## config.mk

```make
export PLATFORM = ihp-sg13g2
export DESIGN_NAME = cla_slice_sequencer_flat
export DESIGN_NICKNAME = d
export VERILOG_FILES = /design/src/rtl/cla_slice_sequencer_pkg.sv /design/src/rtl/cla_slice_sequencer_if.sv /design/src/rtl/cla_slice_sequencer_net.sv /design/src/rtl/cla_slice_sequencer.sv /design/src/flat_wrapper.sv
export SDC_FILE = /design/constraint.sdc
export NUM_CORES = 1
export LEC_CHECK = 0
export ABC_AREA = 0
export ABC_CLOCK_PERIOD_IN_PS = 2700
export BUFFER_PORTS_ARGS = -buffer_cell sg13g2_buf_2
export CAP_MARGIN = 20
export CORE_MARGIN = 35
export CORE_UTILIZATION = 40
export DETAILED_ROUTE_END_ITERATION = 8
export SLEW_MARGIN = 40
export SYNTH_ARGS = -nofsm -noshare
export SYNTH_HDL_FRONTEND = slang
export SYNTH_HIERARCHICAL = 1
export SYNTH_SLANG_ARGS = --single-unit
```

## constraint.sdc

```tcl
create_clock -name clk -period 2.7 [get_ports clk]
set_clock_uncertainty 0.1 [all_clocks]
set_input_delay 0.135 -clock clk [delete_from_list [all_inputs] [get_ports clk]]
set_output_delay 0.135 -clock clk [all_outputs]
set_load 0.03 [all_outputs]
```

## src/rtl/cla_slice_sequencer_pkg.sv

```systemverilog
// Shared types and constants for the sliced carry-lookahead adder/subtractor.
package cla_slice_sequencer_pkg;

    typedef enum logic [1:0] {
        ST_IDLE = 2'd0,
        ST_RUN  = 2'd1,
        ST_DONE = 2'd2
    } state_t;

    localparam int unsigned DEF_WIDTH = 32;
    localparam int unsigned DEF_SLICE = 8;

    // Slice index width: clog2(N), never narrower than one bit.
    function automatic int unsigned idx_width(input int unsigned n);
        return (n <= 1) ? 1 : $clog2(n);
    endfunction

endpackage

```

## src/rtl/cla_slice_sequencer_if.sv

```systemverilog
// Start/done handshake and operand/result bus between the ALU stage and the sequencer.
interface cla_slice_sequencer_if
    import cla_slice_sequencer_pkg::*;
#(
    parameter int unsigned WIDTH = DEF_WIDTH
);
    logic             start;
    logic             sub;
    logic [WIDTH-1:0] op1;
    logic [WIDTH-1:0] op2;
    logic             ready;
    logic             done;
    logic [WIDTH-1:0] result;
    logic             cout;
    logic             ovf;

    modport master (
        output start, sub, op1, op2,
        input  ready, done, result, cout, ovf
    );

    modport slave (
        input  start, sub, op1, op2,
        output ready, done, result, cout, ovf
    );
endinterface

```

## src/rtl/cla_slice_sequencer_net.sv

```systemverilog
// Combinational lookahead carry network for one SLICE-bit group.
module cla_slice_net #(
    parameter int unsigned SLICE = 8
) (
    input  logic [SLICE-1:0] i_a,
    input  logic [SLICE-1:0] i_b,
    input  logic             i_cin,
    output logic [SLICE-1:0] o_sum,
    output logic             o_cout,
    output logic             o_c_top
);
    logic [SLICE-1:0] w_g;
    logic [SLICE-1:0] w_p;
    logic [SLICE:0]   w_c;

    assign w_g = i_a & i_b;
    assign w_p = i_a | i_b;

    // Each carry is the flattened sum of products g[j]&p[j+1..i] | cin&p[0..i].
    always_comb begin : carry_tree
        logic w_prop;
        logic w_gen;
        w_c    = '0;
        w_prop = 1'b1;
        w_gen  = 1'b0;
        w_c[0] = i_cin;
        for (int unsigned i = 0; i < SLICE; i++) begin
            w_prop = 1'b1;
            w_gen  = 1'b0;
            for (int unsigned k = 0; k <= i; k++) begin
                w_gen  = w_gen | (w_g[i-k] & w_prop);
                w_prop = w_prop & w_p[i-k];
            end
            w_c[i+1] = w_gen | (i_cin & w_prop);
        end
    end

    assign o_sum   = i_a ^ i_b ^ w_c[SLICE-1:0];
    assign o_cout  = w_c[SLICE];
    assign o_c_top = w_c[SLICE-1];
endmodule

```

## src/rtl/cla_slice_sequencer.sv

```systemverilog
// Multi-cycle adder/subtractor: resolves one SLICE-bit group per clock with start/done handshake.
module cla_slice_sequencer
    import cla_slice_sequencer_pkg::*;
#(
    parameter int unsigned WIDTH = DEF_WIDTH,
    parameter int unsigned SLICE = DEF_SLICE
) (
    input  logic                   clk,
    input  logic                   rst,
    cla_slice_sequencer_if.slave   bus
);
    localparam int unsigned         N        = WIDTH / SLICE;
    localparam int unsigned         IDX_W    = idx_width(N);
    localparam logic [IDX_W-1:0]    LAST_IDX = IDX_W'(N - 1);

    state_t           r_state;
    state_t           w_next;
    logic [WIDTH-1:0] r_a;
    logic [WIDTH-1:0] r_b;
    logic [WIDTH-1:0] r_result;
    logic [IDX_W-1:0] r_idx;
    logic             r_carry;
    logic             r_cout;
    logic             r_ovf;
    logic             r_done;

    logic [SLICE-1:0] w_a_slice;
    logic [SLICE-1:0] w_b_slice;
    logic [SLICE-1:0] w_sum;
    logic             w_slice_cout;
    logic             w_c_top;
    logic             w_accept;
    logic             w_last;
    logic [WIDTH-1:0] w_mask;
    logic [WIDTH-1:0] w_ins;

    assign w_accept  = bus.start && (r_state != ST_RUN);
    assign w_last    = (r_idx == LAST_IDX);
    assign w_a_slice = SLICE'(r_a >> (r_idx * SLICE));
    assign w_b_slice = SLICE'(r_b >> (r_idx * SLICE));
    assign w_mask    = WIDTH'({SLICE{1'b1}}) << (r_idx * SLICE);
    assign w_ins     = WIDTH'(w_sum) << (r_idx * SLICE);

    cla_slice_net #(.SLICE(SLICE)) u_net (
        .i_a     (w_a_slice),
        .i_b     (w_b_slice),
        .i_cin   (r_carry),
        .o_sum   (w_sum),
        .o_cout  (w_slice_cout),
        .o_c_top (w_c_top)
    );

    always_ff @(posedge clk or posedge rst) begin
        if (rst) r_state <= ST_IDLE;
        else     r_state <= w_next;
    end

    always_comb begin
        w_next = r_state;
        case (r_state)
            ST_IDLE: if (bus.start) w_next = ST_RUN;
            ST_RUN:  if (w_last)    w_next = ST_DONE;
            ST_DONE: w_next = bus.start ? ST_RUN : ST_IDLE;
            default: w_next = ST_IDLE;
        endcase
    end

    always_ff @(posedge clk or posedge rst) begin
        if (rst) begin
            r_a      <= '0;
            r_b      <= '0;
            r_result <= '0;
            r_idx    <= '0;
            r_carry  <= 1'b0;
            r_cout   <= 1'b0;
            r_ovf    <= 1'b0;
            r_done   <= 1'b0;
        end else begin
            r_done <= (w_next == ST_DONE);
            if (w_accept) begin
                r_a      <= bus.op1;
                r_b      <= bus.sub ? ~bus.op2 : bus.op2;
                r_carry  <= bus.sub;
                r_idx    <= '0;
                r_result <= '0;
            end else if (r_state == ST_RUN) begin
                r_result <= (r_result & ~w_mask) | w_ins;
                r_carry  <= w_slice_cout;
                r_idx    <= r_idx + 1'b1;
                if (w_last) begin
                    r_cout <= w_slice_cout;
                    r_ovf  <= w_slice_cout ^ w_c_top;
                end
            end
        end
    end

    assign bus.ready  = (r_state != ST_RUN);
    assign bus.done   = r_done;
    assign bus.result = r_result;
    assign bus.cout   = r_cout;
    assign bus.ovf    = r_ovf;
endmodule

```

## src/flat_wrapper.sv

```systemverilog
// flat-port wrapper written by rule: the top's interface ports become plain ports
module cla_slice_sequencer_flat import cla_slice_sequencer_pkg::*;
#(
    parameter int unsigned WIDTH = DEF_WIDTH,
    parameter int unsigned SLICE = DEF_SLICE
)
  (clk, rst, bus_start, bus_sub, bus_op1, bus_op2, bus_ready, bus_done, bus_result, bus_cout, bus_ovf);
  cla_slice_sequencer_if #(.WIDTH(WIDTH)) bus_i ();
  input  logic clk;
  input  logic rst;
  input wire logic [$bits(bus_i.start)-1:0] bus_start;
  input wire logic [$bits(bus_i.sub)-1:0] bus_sub;
  input wire logic [$bits(bus_i.op1)-1:0] bus_op1;
  input wire logic [$bits(bus_i.op2)-1:0] bus_op2;
  output wire logic [$bits(bus_i.ready)-1:0] bus_ready;
  output wire logic [$bits(bus_i.done)-1:0] bus_done;
  output wire logic [$bits(bus_i.result)-1:0] bus_result;
  output wire logic [$bits(bus_i.cout)-1:0] bus_cout;
  output wire logic [$bits(bus_i.ovf)-1:0] bus_ovf;
  assign bus_i.start = bus_start;
  assign bus_i.sub = bus_sub;
  assign bus_i.op1 = bus_op1;
  assign bus_i.op2 = bus_op2;
  assign bus_ready = bus_i.ready;
  assign bus_done = bus_i.done;
  assign bus_result = bus_i.result;
  assign bus_cout = bus_i.cout;
  assign bus_ovf = bus_i.ovf;
  cla_slice_sequencer #(.WIDTH(WIDTH), .SLICE(SLICE)) u_core (.clk(clk), .rst(rst), .bus(bus_i));
endmodule
```

Yosys cells after proc, flatten, opt, wreduce, memory -nomap -nowiden
Index checks and enable logic that the tools add are counted.
Widths: inputs -> output; s select.
{ "classes": {"n_addsub": 1, "eq_ne": 5, "shifts": 4, "mux": 11, "bitwise": 110, "reduce_logical": 4} }
{ "op_table": {"columns": ["operator", "n"], "rows": [
  ["$mux 32", 3],
  ["$and 1x1->1", 64],
  ["$not 32->32", 2],
  ["$shr 32x5->8", 2],
  ["$or 1x1->1", 36],
  ["$and 32x32->32", 1],
  ["$or 32x32->32", 1],
  ["$shl 8x5->32", 1],
  ["$shl 8x5->32 const A", 1],
  ["$xor 8x8->8", 2],
  ["$and 8x8->8", 1],
  ["$mux 2", 4],
  ["$or 8x8->8", 1],
  ["$eq 2x2->1 const B", 3],
  ["$pmux 2 s3", 1],
  ["$mux 1", 3],
  ["$reduce_and 3->1", 1],
  ["$add 2x1->2 const B", 1],
  ["$eq 2x1->1 const B", 1],
  ["$logic_not 2->1", 1],
  ["$ne 2x1->1 const B", 1],
  ["$reduce_bool 2->1", 1],
  ["$logic_and 1x1->1", 1],
  ["$not 1->1", 1],
  ["$xor 1x1->1", 1]
]} }
{ "totals": {"reg_bits": 104, "input_bits": 68, "out_inout_bits": 36, "elab_cells": 144} }

Longest topological paths before layout
Gate-level depths: netlist of run 1.
{ "depth": {"depth_word": 15, "depth_mapped": 11, "ltp_nobuf": 9} }

Cells and area by module
The synthesis of run 1 kept the hierarchy.
{ "modules_own_cells": {"columns": ["mod", "instances", "cells_each", "area_each_um2", "seq_area_each_um2"], "rows": [
  ["cla_slice_sequencer", 1, 362, 8952.2, 5045.8],
  ["cla_slice_net", 1, 69, 716.6, 0.0]
]} }

Worst setup path before layout of run 1
Ideal clock, no wire load.
{ "synth_timing": {"kind": "register to register", "from": "register u_core.r_idx[0]", "to": "register u_core.r_ovf, in the netlist u_core/bus.ovf", "arrival_ns": 1.725, "required_time_ns": 2.478, "slack_ns": 0.753, "path_stages_with_launch": 12, "path_buffers": 2, "cell_sequence": "dfrbpq_1 -> buf_2 -> buf_2 -> mux4_1 -> nor2_1 -> o21ai_1 -> a221oi_1 -> nand2b_1 -> and2_2 -> a22oi_1 -> xor2_1 -> mux2_1"} }
{ "synth_lines": {"columns": ["item", "line_no", "source"], "rows": [
  ["start: declaration", "cla_slice_sequencer.sv:21", "logic [IDX_W-1:0] r_idx;"],
  ["start signal: assignment", "cla_slice_sequencer.sv:89", "r_idx <= r_idx + 1'b1;"],
  ["$shr 32x5->8 (*)", "cla_slice_sequencer.sv:39", "assign w_a_slice = SLICE'(r_a >> (r_idx * SLICE));"],
  ["via u_core.w_a_slice[0]", "cla_slice_sequencer.sv:27", "logic [SLICE-1:0] w_a_slice;"],
  ["$and 8x8->8 or $or 8x8->8 (tied branches)", "cla_slice_sequencer_net.sv:16, cla_slice_sequencer_net.sv:17", null],
  ["$and 1x1->1 (on tied branches)", "cla_slice_sequencer_net.sv:31, cla_slice_sequencer_net.sv:32", null],
  ["$or 1x1->1 or $and 1x1->1 (tied branches)", "cla_slice_sequencer_net.sv:31, cla_slice_sequencer_net.sv:34", null],
  ["$or 1x1->1 (*)", "cla_slice_sequencer_net.sv:34", "w_c[i+1] = w_gen | (i_cin & w_prop);"],
  ["via u_core.w_slice_cout", "cla_slice_sequencer.sv:30", "logic w_slice_cout;"],
  ["$xor 1x1->1 (*)", "cla_slice_sequencer.sv:92", "r_ovf <= w_slice_cout ^ w_c_top;"],
  ["end signal: assignment", "cla_slice_sequencer.sv:92", null],
  ["end: declaration", "cla_slice_sequencer.sv:24", "logic r_ovf;"]
]} }
Mark *: on every way through the listed nets, which the timed path passes. The rest lies on a longest branch.
A chain may end at the register's enable or synchronous reset.

Worst setup path in the final report of run 1
{ "layout_timing": {"from": "register u_core.r_idx[0]", "to": "register u_core.r_result[7], in the netlist u_core/bus.result[7]"} }
{ "layout_lines": {"columns": ["item", "line_no", "source"], "rows": [
  ["$shr 32x5->8 (*)", "cla_slice_sequencer.sv:40", "assign w_b_slice = SLICE'(r_b >> (r_idx * SLICE));"],
  ["via u_core.w_b_slice[0]", "cla_slice_sequencer.sv:28", "logic [SLICE-1:0] w_b_slice;"],
  ["$and 8x8->8 or $or 8x8->8 (tied branches)", "cla_slice_sequencer_net.sv:16, cla_slice_sequencer_net.sv:17", null],
  ["$and 1x1->1 (on tied branches)", "cla_slice_sequencer_net.sv:31, cla_slice_sequencer_net.sv:32", null],
  ["$or 1x1->1 or $and 1x1->1 (tied branches)", "cla_slice_sequencer_net.sv:31, cla_slice_sequencer_net.sv:34", null],
  ["$or 1x1->1 (*)", "cla_slice_sequencer_net.sv:34", null],
  ["$xor 8x8->8 (*)", "cla_slice_sequencer_net.sv:38", "assign o_sum = i_a ^ i_b ^ w_c[SLICE-1:0];"],
  ["via u_core.w_sum[7]", "cla_slice_sequencer.sv:29", "logic [SLICE-1:0] w_sum;"],
  ["$shl 8x5->32 (*)", "cla_slice_sequencer.sv:42", "assign w_ins = WIDTH'(w_sum) << (r_idx * SLICE);"],
  ["$or 32x32->32 (*)", "cla_slice_sequencer.sv:87", "r_result <= (r_result & ~w_mask) | w_ins;"],
  ["$mux 32 (*)", "cla_slice_sequencer.sv:86", "end else if (r_state == ST_RUN) begin"],
  ["$mux 32 (*)", "cla_slice_sequencer.sv:80", "if (w_accept) begin"],
  ["end signal: assignment", "cla_slice_sequencer.sv:87", null],
  ["end: declaration", "cla_slice_sequencer.sv:20", "logic [WIDTH-1:0] r_result;"]
]} }
Mark *: on every way through the listed nets, which the timed path passes. The rest lies on a longest branch. The select of a mux whose other input is x is not followed.

==> metrics.yaml, run 1 <==
status:
  run_status: "complete, but fails checks"
  failed_checks: "max-fanout violations"
routing:
  ant_nets: 0
  detail_route.iter0.violations: 199
  avgViaCountPerCell: 5.986
  num_vias: 3807
  post-route-drc-count: 0
  routed_wire_length_per_instance_um: 32.28
  first_pass_iters: 4
  postRouteWirelength_um: 20530
timing:
  setup-tns-final_ps: 0
  rsz0062_at_grt: "no"
  setup-violations-final: 0
  final.min_clock_period_ps: 2333
  finalCritPeriodShare_pct: 86.42
  drv_slew: 0
  fmaxAchievable_mhz: 428.6
  timing.max_slew.rel_slack_pct: 81.30
  worst_slew_pin_slew_ps: 468.9
  finalHoldViolations: 0
  final.setup.worst_slack_ps: 366.6
  number_of_max_fanout_violations_in_the_final_report: 1
synth:
  synth-xor-area-share_pct: 7.206
  synth.yosys.seq_area_share_pct: 52.19
  combinational_family_with_the_most_area_after_synthesis: "multiplexers"
  yosys_register_bits: 103
  synth_flop_cell: "sg13g2_dfrbpq_1"
  ys_warn_count: 5
  syn_area_per_cell_um2: 22.43
  yosys-mux-area-fraction_pct: 25.07
  synth_top_cells_by_count: "103 x sg13g2_dfrbpq_1, 100 x sg13g2_mux2_1, 38 x sg13g2_a21oi_1, 38 x sg13g2_xor2_1, 37 x sg13g2_inv_1"
  post_synth_and_or_nand_nor_area_fraction_pct: 4.147
  synth_compound_area_share_pct: 5.366
  cell_types_with_the_largest_area_share_after_synthesis: "sg13g2_dfrbpq_1 52%, sg13g2_mux2_1 19%, sg13g2_mux4_1 6.3%"
  synth_cell_types: 32
  yosys.cell_count.top_type: "sg13g2_dfrbpq_1"
  synth.top_cell.area_share_pct: 52.19
  synth.cell_area_um2: 9669
  yosysTopAreaCell: "sg13g2_dfrbpq_1"
  post_synth_inst_count: 431
  mappedNetlistNets: 499
setup_path:
  r2r_slack_ps: 370
  crit_chain: "buf_4 > mux4_1 > nor2_1 > o21ai_1 > a221oi_1 > o21ai_1 > a21o_1 > a221oi_1 > mux2_1"
  r2r-end: "u_core/bus.result[7]$_DFFE_PP0P_"
  worst_setup_path_start_kind: "flip-flop"
  critical_path.startpoint: "u_core/r_idx[0]$_DFFE_PP0P_"
  cp_slowest_stage_delay_ps: 380
  cp_data_required_time_ps: 2780
  crit_path_top_delay_cell: "sg13g2_dfrbpq_1"
  regToRegStartpoint: "u_core/r_idx[0]$_DFFE_PP0P_"
  worst-setup-path-type: "flip-flop to flip-flop"
  crit_path_end_kind: "flip-flop"
  critPathArrivalTime_ps: 2410
  worstSetupEndpoint: "u_core/bus.result[7]$_DFFE_PP0P_"
  crit_fanout: 8
  ff2ff_path_depth: 9
die:
  floorplan.die_area_um2: 50840
  number_of_placement_rows: 40
  ios: 104
  fp.coreArea_um2: 23440
  die_h_um: 225.5
  taps: 0
  floorplan.initialDensity_pct: 41.25
  dieWidth_um: 225.5
cells_and_area:
  nNetsFinal: 697
  layout-drive-gt1-share_pct: 20.13
  syn2layout_area_growth_pct: 27.06
  seq_area_um2: 5046
  num_antenna_cells: 0
  fillers: 1249
  area_of_combinational_cells_with_multiple_inputs_um2: 4041
clock_tree:
  tritoncts: "done"
  clk_pin_slew_ps: 30
  h-tree-depth: 4
  cts_repair_resize_count: 0
  clock_sinks: 103
  clkLatencyLatePin_ps: 300
  cts_buffers: 17
  clock-root-buffer: "sg13g2_buf_8"
  clk_path_buf_depth: 2
global_route:
  grt_first_pass_wirelength_um: 30280
  via_count_of_the_first_global_routing_pass: 4116
  globalRoute.totalOverflow: 0
  grt_usage_pct: 5.283
  number_of_antenna_violations_at_the_first_check_in_global_routing: 0
  pin_count_of_the_biggest_net_entering_global_routing: 17
worst_hold_path:
  worstHoldPathType: "primary input to flip-flop"
place:
  place_hpwl_um: 16450
  place_congestion: 0.5456
  dp_slack_ps: 396.2
  port_buffers: 103
job:
  max-cap-violations: 0
==> registers in the layout, indices dropped and copies added (netlist names) <==
signal,cells
u_core/r_a,32
u_core/r_carry,1
u_core/bus.done,1
u_core/r_idx,2
u_core/bus.cout,1
u_core/bus.ovf,1
u_core/r_b,32
u_core/bus.result,32
u_core/r_state,1
==> kinds of logic (layout without fill, tap and decap cells) <==
logic type                after synthesis  after routing
buffers and inverters                  66            271
DFF                                   103            103
muxes                                 116            116
AOI/OAI and AO/OA                      54             54
xor gates and xnor gates               48             48
and+or+nand+nor                        44             44
==> stage by stage <==
step	utilization [%]	instances	hold WS (ps)	cell area, um2
2_1_floorplan	-	431	166.2	9669
3_3_place_gp	45.24	556	209.9	10610
3_5_place_dp	45.24	556	211.0	10610
4_1_cts	52.41	636	0.4972	12290
5_1_grt	52.41	636	0.4058	12290
6_report	52.41	636	8.319	12290
==> placed cells by master (no fill, tap or decap), types with 9 or more instances in the layout <==
master                count
sg13g2_buf_16            16
sg13g2_buf_1             48
sg13g2_a21oi_1           38
sg13g2_nand2_1            9
sg13g2_buf_2            104
sg13g2_mux4_1            16
sg13g2_xnor2_1           10
sg13g2_dfrbpq_1         103
sg13g2_xor2_1            38
sg13g2_inv_1             46
sg13g2_dlygate4sd3_1     54
sg13g2_mux2_1           100
==> layout make-up <==
type                    count  share of cell area (%)
flip-flops and latches    103                   41.07
multi-input cells         262                   32.89
repair buffers            207                   17.81
clock buffers              17                   6.100
inverters                  38                   1.728
clock inverters             9                  0.3988
==> worst min-delay path by stage <==
stage	cells past startpoint	end	slack, ps	from
2_1_floorplan	1	u_core/r_a[0]$_DFFE_PP0P_	170	bus_op1[0]
3_3_place_gp	1	u_core/r_b[7]$_DFFE_PP0P_	210	u_core/r_b[7]$_DFFE_PP0P_
3_5_place_dp	1	u_core/r_a[3]$_DFFE_PP0P_	210	u_core/r_a[3]$_DFFE_PP0P_
4_1_cts	3	u_core/r_b[15]$_DFFE_PP0P_	0.5	bus_op2[15]
5_1_grt	3	u_core/r_b[15]$_DFFE_PP0P_	0.4	bus_op2[15]
6_report	3	u_core/r_b[27]$_DFFE_PP0P_	8	bus_op2[27]
==> layer usage <==
metal | GRT usage (%) | part of all wire (%) | routed length [um]
Metal2 | 12.39 | 52 | 10570
Metal5 | 0 | 0 | 0
Metal4 | 0.09204 | 1.9 | 385
Metal3 | 8.975 | 47 | 9572
==> critical path, delay by kind of cell (launching register included) <==
kind	cells	cell delay, ps
muxes	2	470
AOI/OAI and AO/OA	5	890
buffers and inverters	1	260
DFF	1	380
and+or+nand+nor	1	110
==> repair_timing <==
item                      4_1_cts  5_1_grt
hold buffers                   54        0
hold endpoints to repair       54        0
setup buffers                   0        0
Power of run 1 is not shown: default switching activity piles up to over one toggle a cycle in this logic, so the estimate is an artifact.
==> run 2, diff against run 1 <==
Settings changed: CELL_PAD_IN_SITES_DETAIL_PLACEMENT set to 1, CELL_PAD_IN_SITES_GLOBAL_PLACEMENT set to 1, PLACE_DENSITY_LB_ADDON set to 0.1.
==> run 2 against run 1 <==
Effect of this change:
- the run still ends with max-fanout violations unresolved
- die area did not move
- sequential share of layout area is 0.41 points lower
- critical path depth up 1
- count of clock-buffer cells in the layout stayed put
- fmax rose by 1.4%
- global-route usage rose by 0.29 points
- critical path type unchanged
- largest cell class unchanged
- highest routed layer unchanged
==> metrics.yaml, run 2 (synthesized netlist as in run 1, its figures left out) <==
routing:
  num_vias: 3778
  postRouteWirelength_um: 21170
  post-route-drc-count: 0
  avgViaCountPerCell: 5.876
  routed_wire_length_per_instance_um: 32.93
  ant_nets: 0
  detail_route.iter0.violations: 87
  first_pass_iters: 4
die:
  floorplan.initialDensity_pct: 41.25
  ios: 104
  dieWidth_um: 225.5
  fp.coreArea_um2: 23440
  floorplan.die_area_um2: 50840
  die_h_um: 225.5
  number_of_placement_rows: 40
  taps: 0
clock_tree:
  cts_hold_buffers: 62
  clock-root-buffer: "sg13g2_buf_8"
  clock_sinks: 103
  cts_buffers: 17
  h-tree-depth: 4
  cts_repair_resize_count: 0
  tritoncts: "done"
  number_of_post_cts_setup_repair_buffers: 0
  clkLatencyLatePin_ps: 300
  clk_pin_slew_ps: 30
  clk_path_buf_depth: 2
timing:
  fmaxAchievable_mhz: 434.6
  final.min_clock_period_ps: 2301
  worst_slew_pin_slew_ps: 540.5
  setup-violations-final: 0
  setup-tns-final_ps: 0
  timing.max_slew.rel_slack_pct: 78.44
  finalHoldViolations: 0
  rsz0062_at_grt: "no"
  drv_slew: 0
  number_of_max_fanout_violations_in_the_final_report: 1
  finalCritPeriodShare_pct: 85.22
setup_path:
  crit_path_top_delay_cell: "sg13g2_dfrbpq_1"
  cp_slowest_stage_delay_ps: 340
  crit_chain: "buf_4 > mux4_1 > nor2_1 > o21ai_1 > a221oi_1 > nand2b_1 > and2_2 > a22oi_1 > xor2_1 > mux2_1"
  worst-setup-path-type: "flip-flop to flip-flop"
  crit_path_end_kind: "flip-flop"
  cp_data_required_time_ps: 2780
  worst_setup_path_start_kind: "flip-flop"
  ff2ff_path_depth: 10
  critPathArrivalTime_ps: 2390
  crit_fanout: 8
cells_and_area:
  syn2layout_area_growth_pct: 28.34
  layout.cells.most_common: "sg13g2_buf_2"
  mostFrequentLayoutCells: "104 x sg13g2_buf_2, 103 x sg13g2_dfrbpq_1, 100 x sg13g2_mux2_1, 62 x sg13g2_dlygate4sd3_1, 47 x sg13g2_buf_1"
  num_antenna_cells: 0
  nNetsFinal: 704
  layout-drive-gt1-share_pct: 19.91
  fillers: 1426
status:
  run_status: "complete, but fails checks"
  failed_checks: "max-fanout violations"
global_route:
  pin_count_of_the_biggest_net_entering_global_routing: 17
  via_count_of_the_first_global_routing_pass: 4351
  number_of_antenna_violations_at_the_first_check_in_global_routing: 0
  grt_first_pass_wirelength_um: 32180
  globalRoute.totalOverflow: 0
  grt_usage_pct: 5.576
worst_hold_path:
  holdPathStages: 3
  worstHoldPathType: "primary input to flip-flop"
place:
  port_buffers: 103
  place_congestion: 0.5234
  place_hpwl_um: 16690
job:
  max-cap-violations: 0
-- run 2: final timing paths --
check                                       startpoint                                to  slack, ps
setup / recovery           u_core/r_idx[0]$_DFFE_PP0P_        u_core/bus.ovf$_DFFE_PP0P_        400
hold / removal                             bus_op2[18]        u_core/r_b[18]$_DFFE_PP0P_         10
setup reg to reg           u_core/r_idx[0]$_DFFE_PP0P_        u_core/bus.ovf$_DFFE_PP0P_        400
hold reg to reg              u_core/r_a[5]$_DFFE_PP0P_         u_core/r_a[5]$_DFFE_PP0P_        220
max in group asynchronous                          rst        u_core/r_a[21]$_DFFE_PP0P_       1660
min in group asynchronous                          rst  u_core/bus.result[0]$_DFFE_PP0P_        110
-- run 2: worst max-delay path: cells and delay by family, from the launching register on --
| kind | cells | cell delay, ps |
|---|---|---|
| buffers and inverters | 1 | 240 |
| XOR/XNOR | 1 | 130 |
| multiplexers | 2 | 420 |
| AO/OA/AOI/OAI | 3 | 570 |
| AND/OR/NAND/NOR | 3 | 380 |
| flip-flops | 1 | 340 |
-- run 2: layer usage --
metal / routed length [um] / vias up / global-route usage [%] / share of wire, %
Metal4: 181 / 0 / 0 / 0.85
Metal2: 11460 / 1748 / 13.57 / 54
Metal5: 0 / - / 0 / 0
Metal3: 9535 / 26 / 9.156 / 45
Metal1: - / 2004 / - / -
-- run 2: through the flow --
step / util, % / instance area, um2 / hold WS [ps] / cells / worst slack, ps
global route: 52.93 / 12410 / 3.912 / 643 / 209.5
global placement: 45.21 / 10600 / 210.7 / 555 / 505.3
floorplan: - / 9669 / 166.2 / 431 / 485.4
finish: 52.93 / 12410 / 11.51 / 643 / 399.2
detailed placement: 45.21 / 10600 / 210.7 / 555 / 379.4
CTS: 52.93 / 12410 / 3.778 / 643 / 379.2
-- run 2: area by class of cell --
class | count | area (um2) | area share [%]
sequential | 103 | 5046 | 40.66
timing repair buffer | 214 | 2312 | 18.63
clock inverter | 9 | 48.99 | 0.3948
inverter | 38 | 212.3 | 1.711
multi-input combinational | 262 | 4041 | 32.56
clock buffer | 17 | 749.3 | 6.039
Power of run 2 is left out for the same reason.
==> run 3, diff against run 2 <==
Settings changed: HOLD_SLACK_MARGIN set to 0.15.
==> run 3 against run 2 <==
Effect of this change:
- the run still ends with max-fanout violations unresolved
- first-iteration DRC count grew 5.7%
- cell area increased by 1.6%
- critical path depth stayed put
- sequential cell count unchanged
- register-to-register slack about the same
- fmax fell by 0.47%
- critical path type unchanged
==> metrics.yaml, run 3 (synthesized netlist as in run 1, its figures left out) <==
timing:
  number_of_max_fanout_violations_in_the_final_report: 1
  worst_slew_pin_slew_ps: 544.6
  setup-tns-final_ps: 0
  finalCritPeriodShare_pct: 85.62
  rsz0062_at_grt: "no"
  drv_slew: 0
  timing.max_slew.rel_slack_pct: 78.28
  final.min_clock_period_ps: 2312
  fmaxAchievable_mhz: 432.6
  setup-violations-final: 0
  finalHoldViolations: 0
clock_tree:
  cts_repair_resize_count: 0
  clock-root-buffer: "sg13g2_buf_8"
  clock_sinks: 103
  clk_pin_slew_ps: 30
  tritoncts: "done"
  h-tree-depth: 4
  cts_buffers: 17
  clkLatencyLatePin_ps: 300
  clk_path_buf_depth: 2
routing:
  sum_of_metal3_wire_segment_lengths_after_detailed_routing_um: 9597
  routed_wire_length_per_instance_um: 32.57
  first_pass_iters: 4
  post-route-drc-count: 0
  postRouteWirelength_um: 21330
  num_vias: 3841
  ant_nets: 0
  avgViaCountPerCell: 5.864
  wl_metal2_um: 11610
  metal4_wirelength_um: 127
  detail_route.iter0.violations: 92
place:
  place_congestion: 0.5234
  place_hpwl_um: 16690
  post-place-cells: 555
  port_buffers: 103
setup_path:
  r2r_slack_ps: 390
  ff2ff_path_depth: 10
  crit_path_top_delay_cell: "sg13g2_dfrbpq_1"
  regToRegStartpoint: "u_core/r_idx[0]$_DFFE_PP0P_"
  critPathArrivalTime_ps: 2400
  cp_data_required_time_ps: 2780
  worst_setup_path_start_kind: "flip-flop"
  crit_chain: "buf_4 > mux4_1 > nor2_1 > o21ai_1 > a221oi_1 > nand2b_1 > and2_2 > a22oi_1 > xor2_1 > mux2_1"
  r2r-end: "u_core/bus.ovf$_DFFE_PP0P_"
  worst-setup-path-type: "flip-flop to flip-flop"
  cp_slowest_stage_delay_ps: 340
  crit_path_end_kind: "flip-flop"
  crit_fanout: 8
die:
  floorplan.initialDensity_pct: 41.25
  number_of_placement_rows: 40
  fp.coreArea_um2: 23440
  floorplan.die_area_um2: 50840
  taps: 0
  dieWidth_um: 225.5
  ios: 104
  die_h_um: 225.5
cells_and_area:
  fillers: 1417
  syn2layout_area_growth_pct: 30.36
  area_of_combinational_cells_with_multiple_inputs_um2: 4041
  layout-drive-gt1-share_pct: 19.54
  layout.cells.most_common: "sg13g2_buf_2"
  nNetsFinal: 716
  finalNonFillerCells: 655
  mostFrequentLayoutCells: "104 x sg13g2_buf_2, 103 x sg13g2_dfrbpq_1, 100 x sg13g2_mux2_1, 74 x sg13g2_dlygate4sd3_1, 47 x sg13g2_buf_1"
  num_antenna_cells: 0
  seq_area_um2: 5046
worst_hold_path:
  hold_start: "u_core/r_a[5]$_DFFE_PP0P_"
  holdPathStages: 1
  worstHoldPathType: "flip-flop to flip-flop"
  hold_path_end: "u_core/r_a[5]$_DFFE_PP0P_"
job:
  max-cap-violations: 0
status:
  failed_checks: "max-fanout violations"
  run_status: "complete, but fails checks"
global_route:
  globalRoute.totalOverflow: 0
  pin_count_of_the_biggest_net_entering_global_routing: 17
  via_count_of_the_first_global_routing_pass: 4412
  grt_first_pass_wirelength_um: 32420
  grt_usage_pct: 5.606
  number_of_antenna_violations_at_the_first_check_in_global_routing: 0
==> run 3: critical path, delay by kind of cell, from the launching register on <==
family,cells,cell delay (ps)
buffers and inverters,1,240
xor gates and xnor gates,1,140
and+or+nand+nor,3,380
muxes,2,420
DFF,1,340
AOI/OAI and AO/OA,3,570
==> run 3: repair_timing <==
action / CTS / global route
setup buffers: 0 / 0
endpoints found under the hold margin: 70 / 0
setup endpoints to repair: 0 / 0
hold buffers: 74 / 0
==> run 3: how the worst max path moves through the flow <==
| stage | start | slack, ps | to |
|---|---|---|---|
| after global routing | u_core/r_idx[0]$_DFFE_PP0P_ | 210 | u_core/bus.ovf$_DFFE_PP0P_ |
| after detailed placement | u_core/r_idx[0]$_DFFE_PP0P_ | 380 | u_core/bus.ovf$_DFFE_PP0P_ |
| after floorplan | rst | 490 | u_core/bus.cout$_DFFE_PP0P_ |
| final | u_core/r_idx[0]$_DFFE_PP0P_ | 390 | u_core/bus.ovf$_DFFE_PP0P_ |
| after global placement | u_core/r_idx[0]$_DFFE_PP0P_ | 510 | u_core/bus.ovf$_DFFE_PP0P_ |
| after CTS | u_core/r_idx[0]$_DFFE_PP0P_ | 380 | u_core/bus.ovf$_DFFE_PP0P_ |
==> run 3: area by class of cell <==
| cell class | count | area share [%] |
|---|---|---|
| inverter | 38 | 1.684 |
| timing repair buffer | 226 | 19.89 |
| clock buffer | 17 | 5.945 |
| clock inverter | 9 | 0.3887 |
| sequential | 103 | 40.03 |
| multi-input combinational | 262 | 32.06 |
==> run 3: per-stage QoR <==
stage | hold WS [ps] | instance area [um2] | util, % | worst slack (ps)
after CTS | 220.9 | 12600 | 53.77 | 379.2
after global routing | 226.1 | 12600 | 53.77 | 209.5
after detailed placement | 210.7 | 10600 | 45.21 | 379.4
final | 215.5 | 12600 | 53.77 | 388.4
after floorplan | 166.2 | 9669 | - | 485.4
after global placement | 210.7 | 10600 | 45.21 | 505.3
==> run 3: routing by layer <==
layer / share of wire [%] / track usage (%)
Metal5: 0 / 0
Metal4: 0.60 / 0
Metal3: 45 / 9.223
Metal2: 54 / 13.62
Power of run 3 is left out for the same reason.
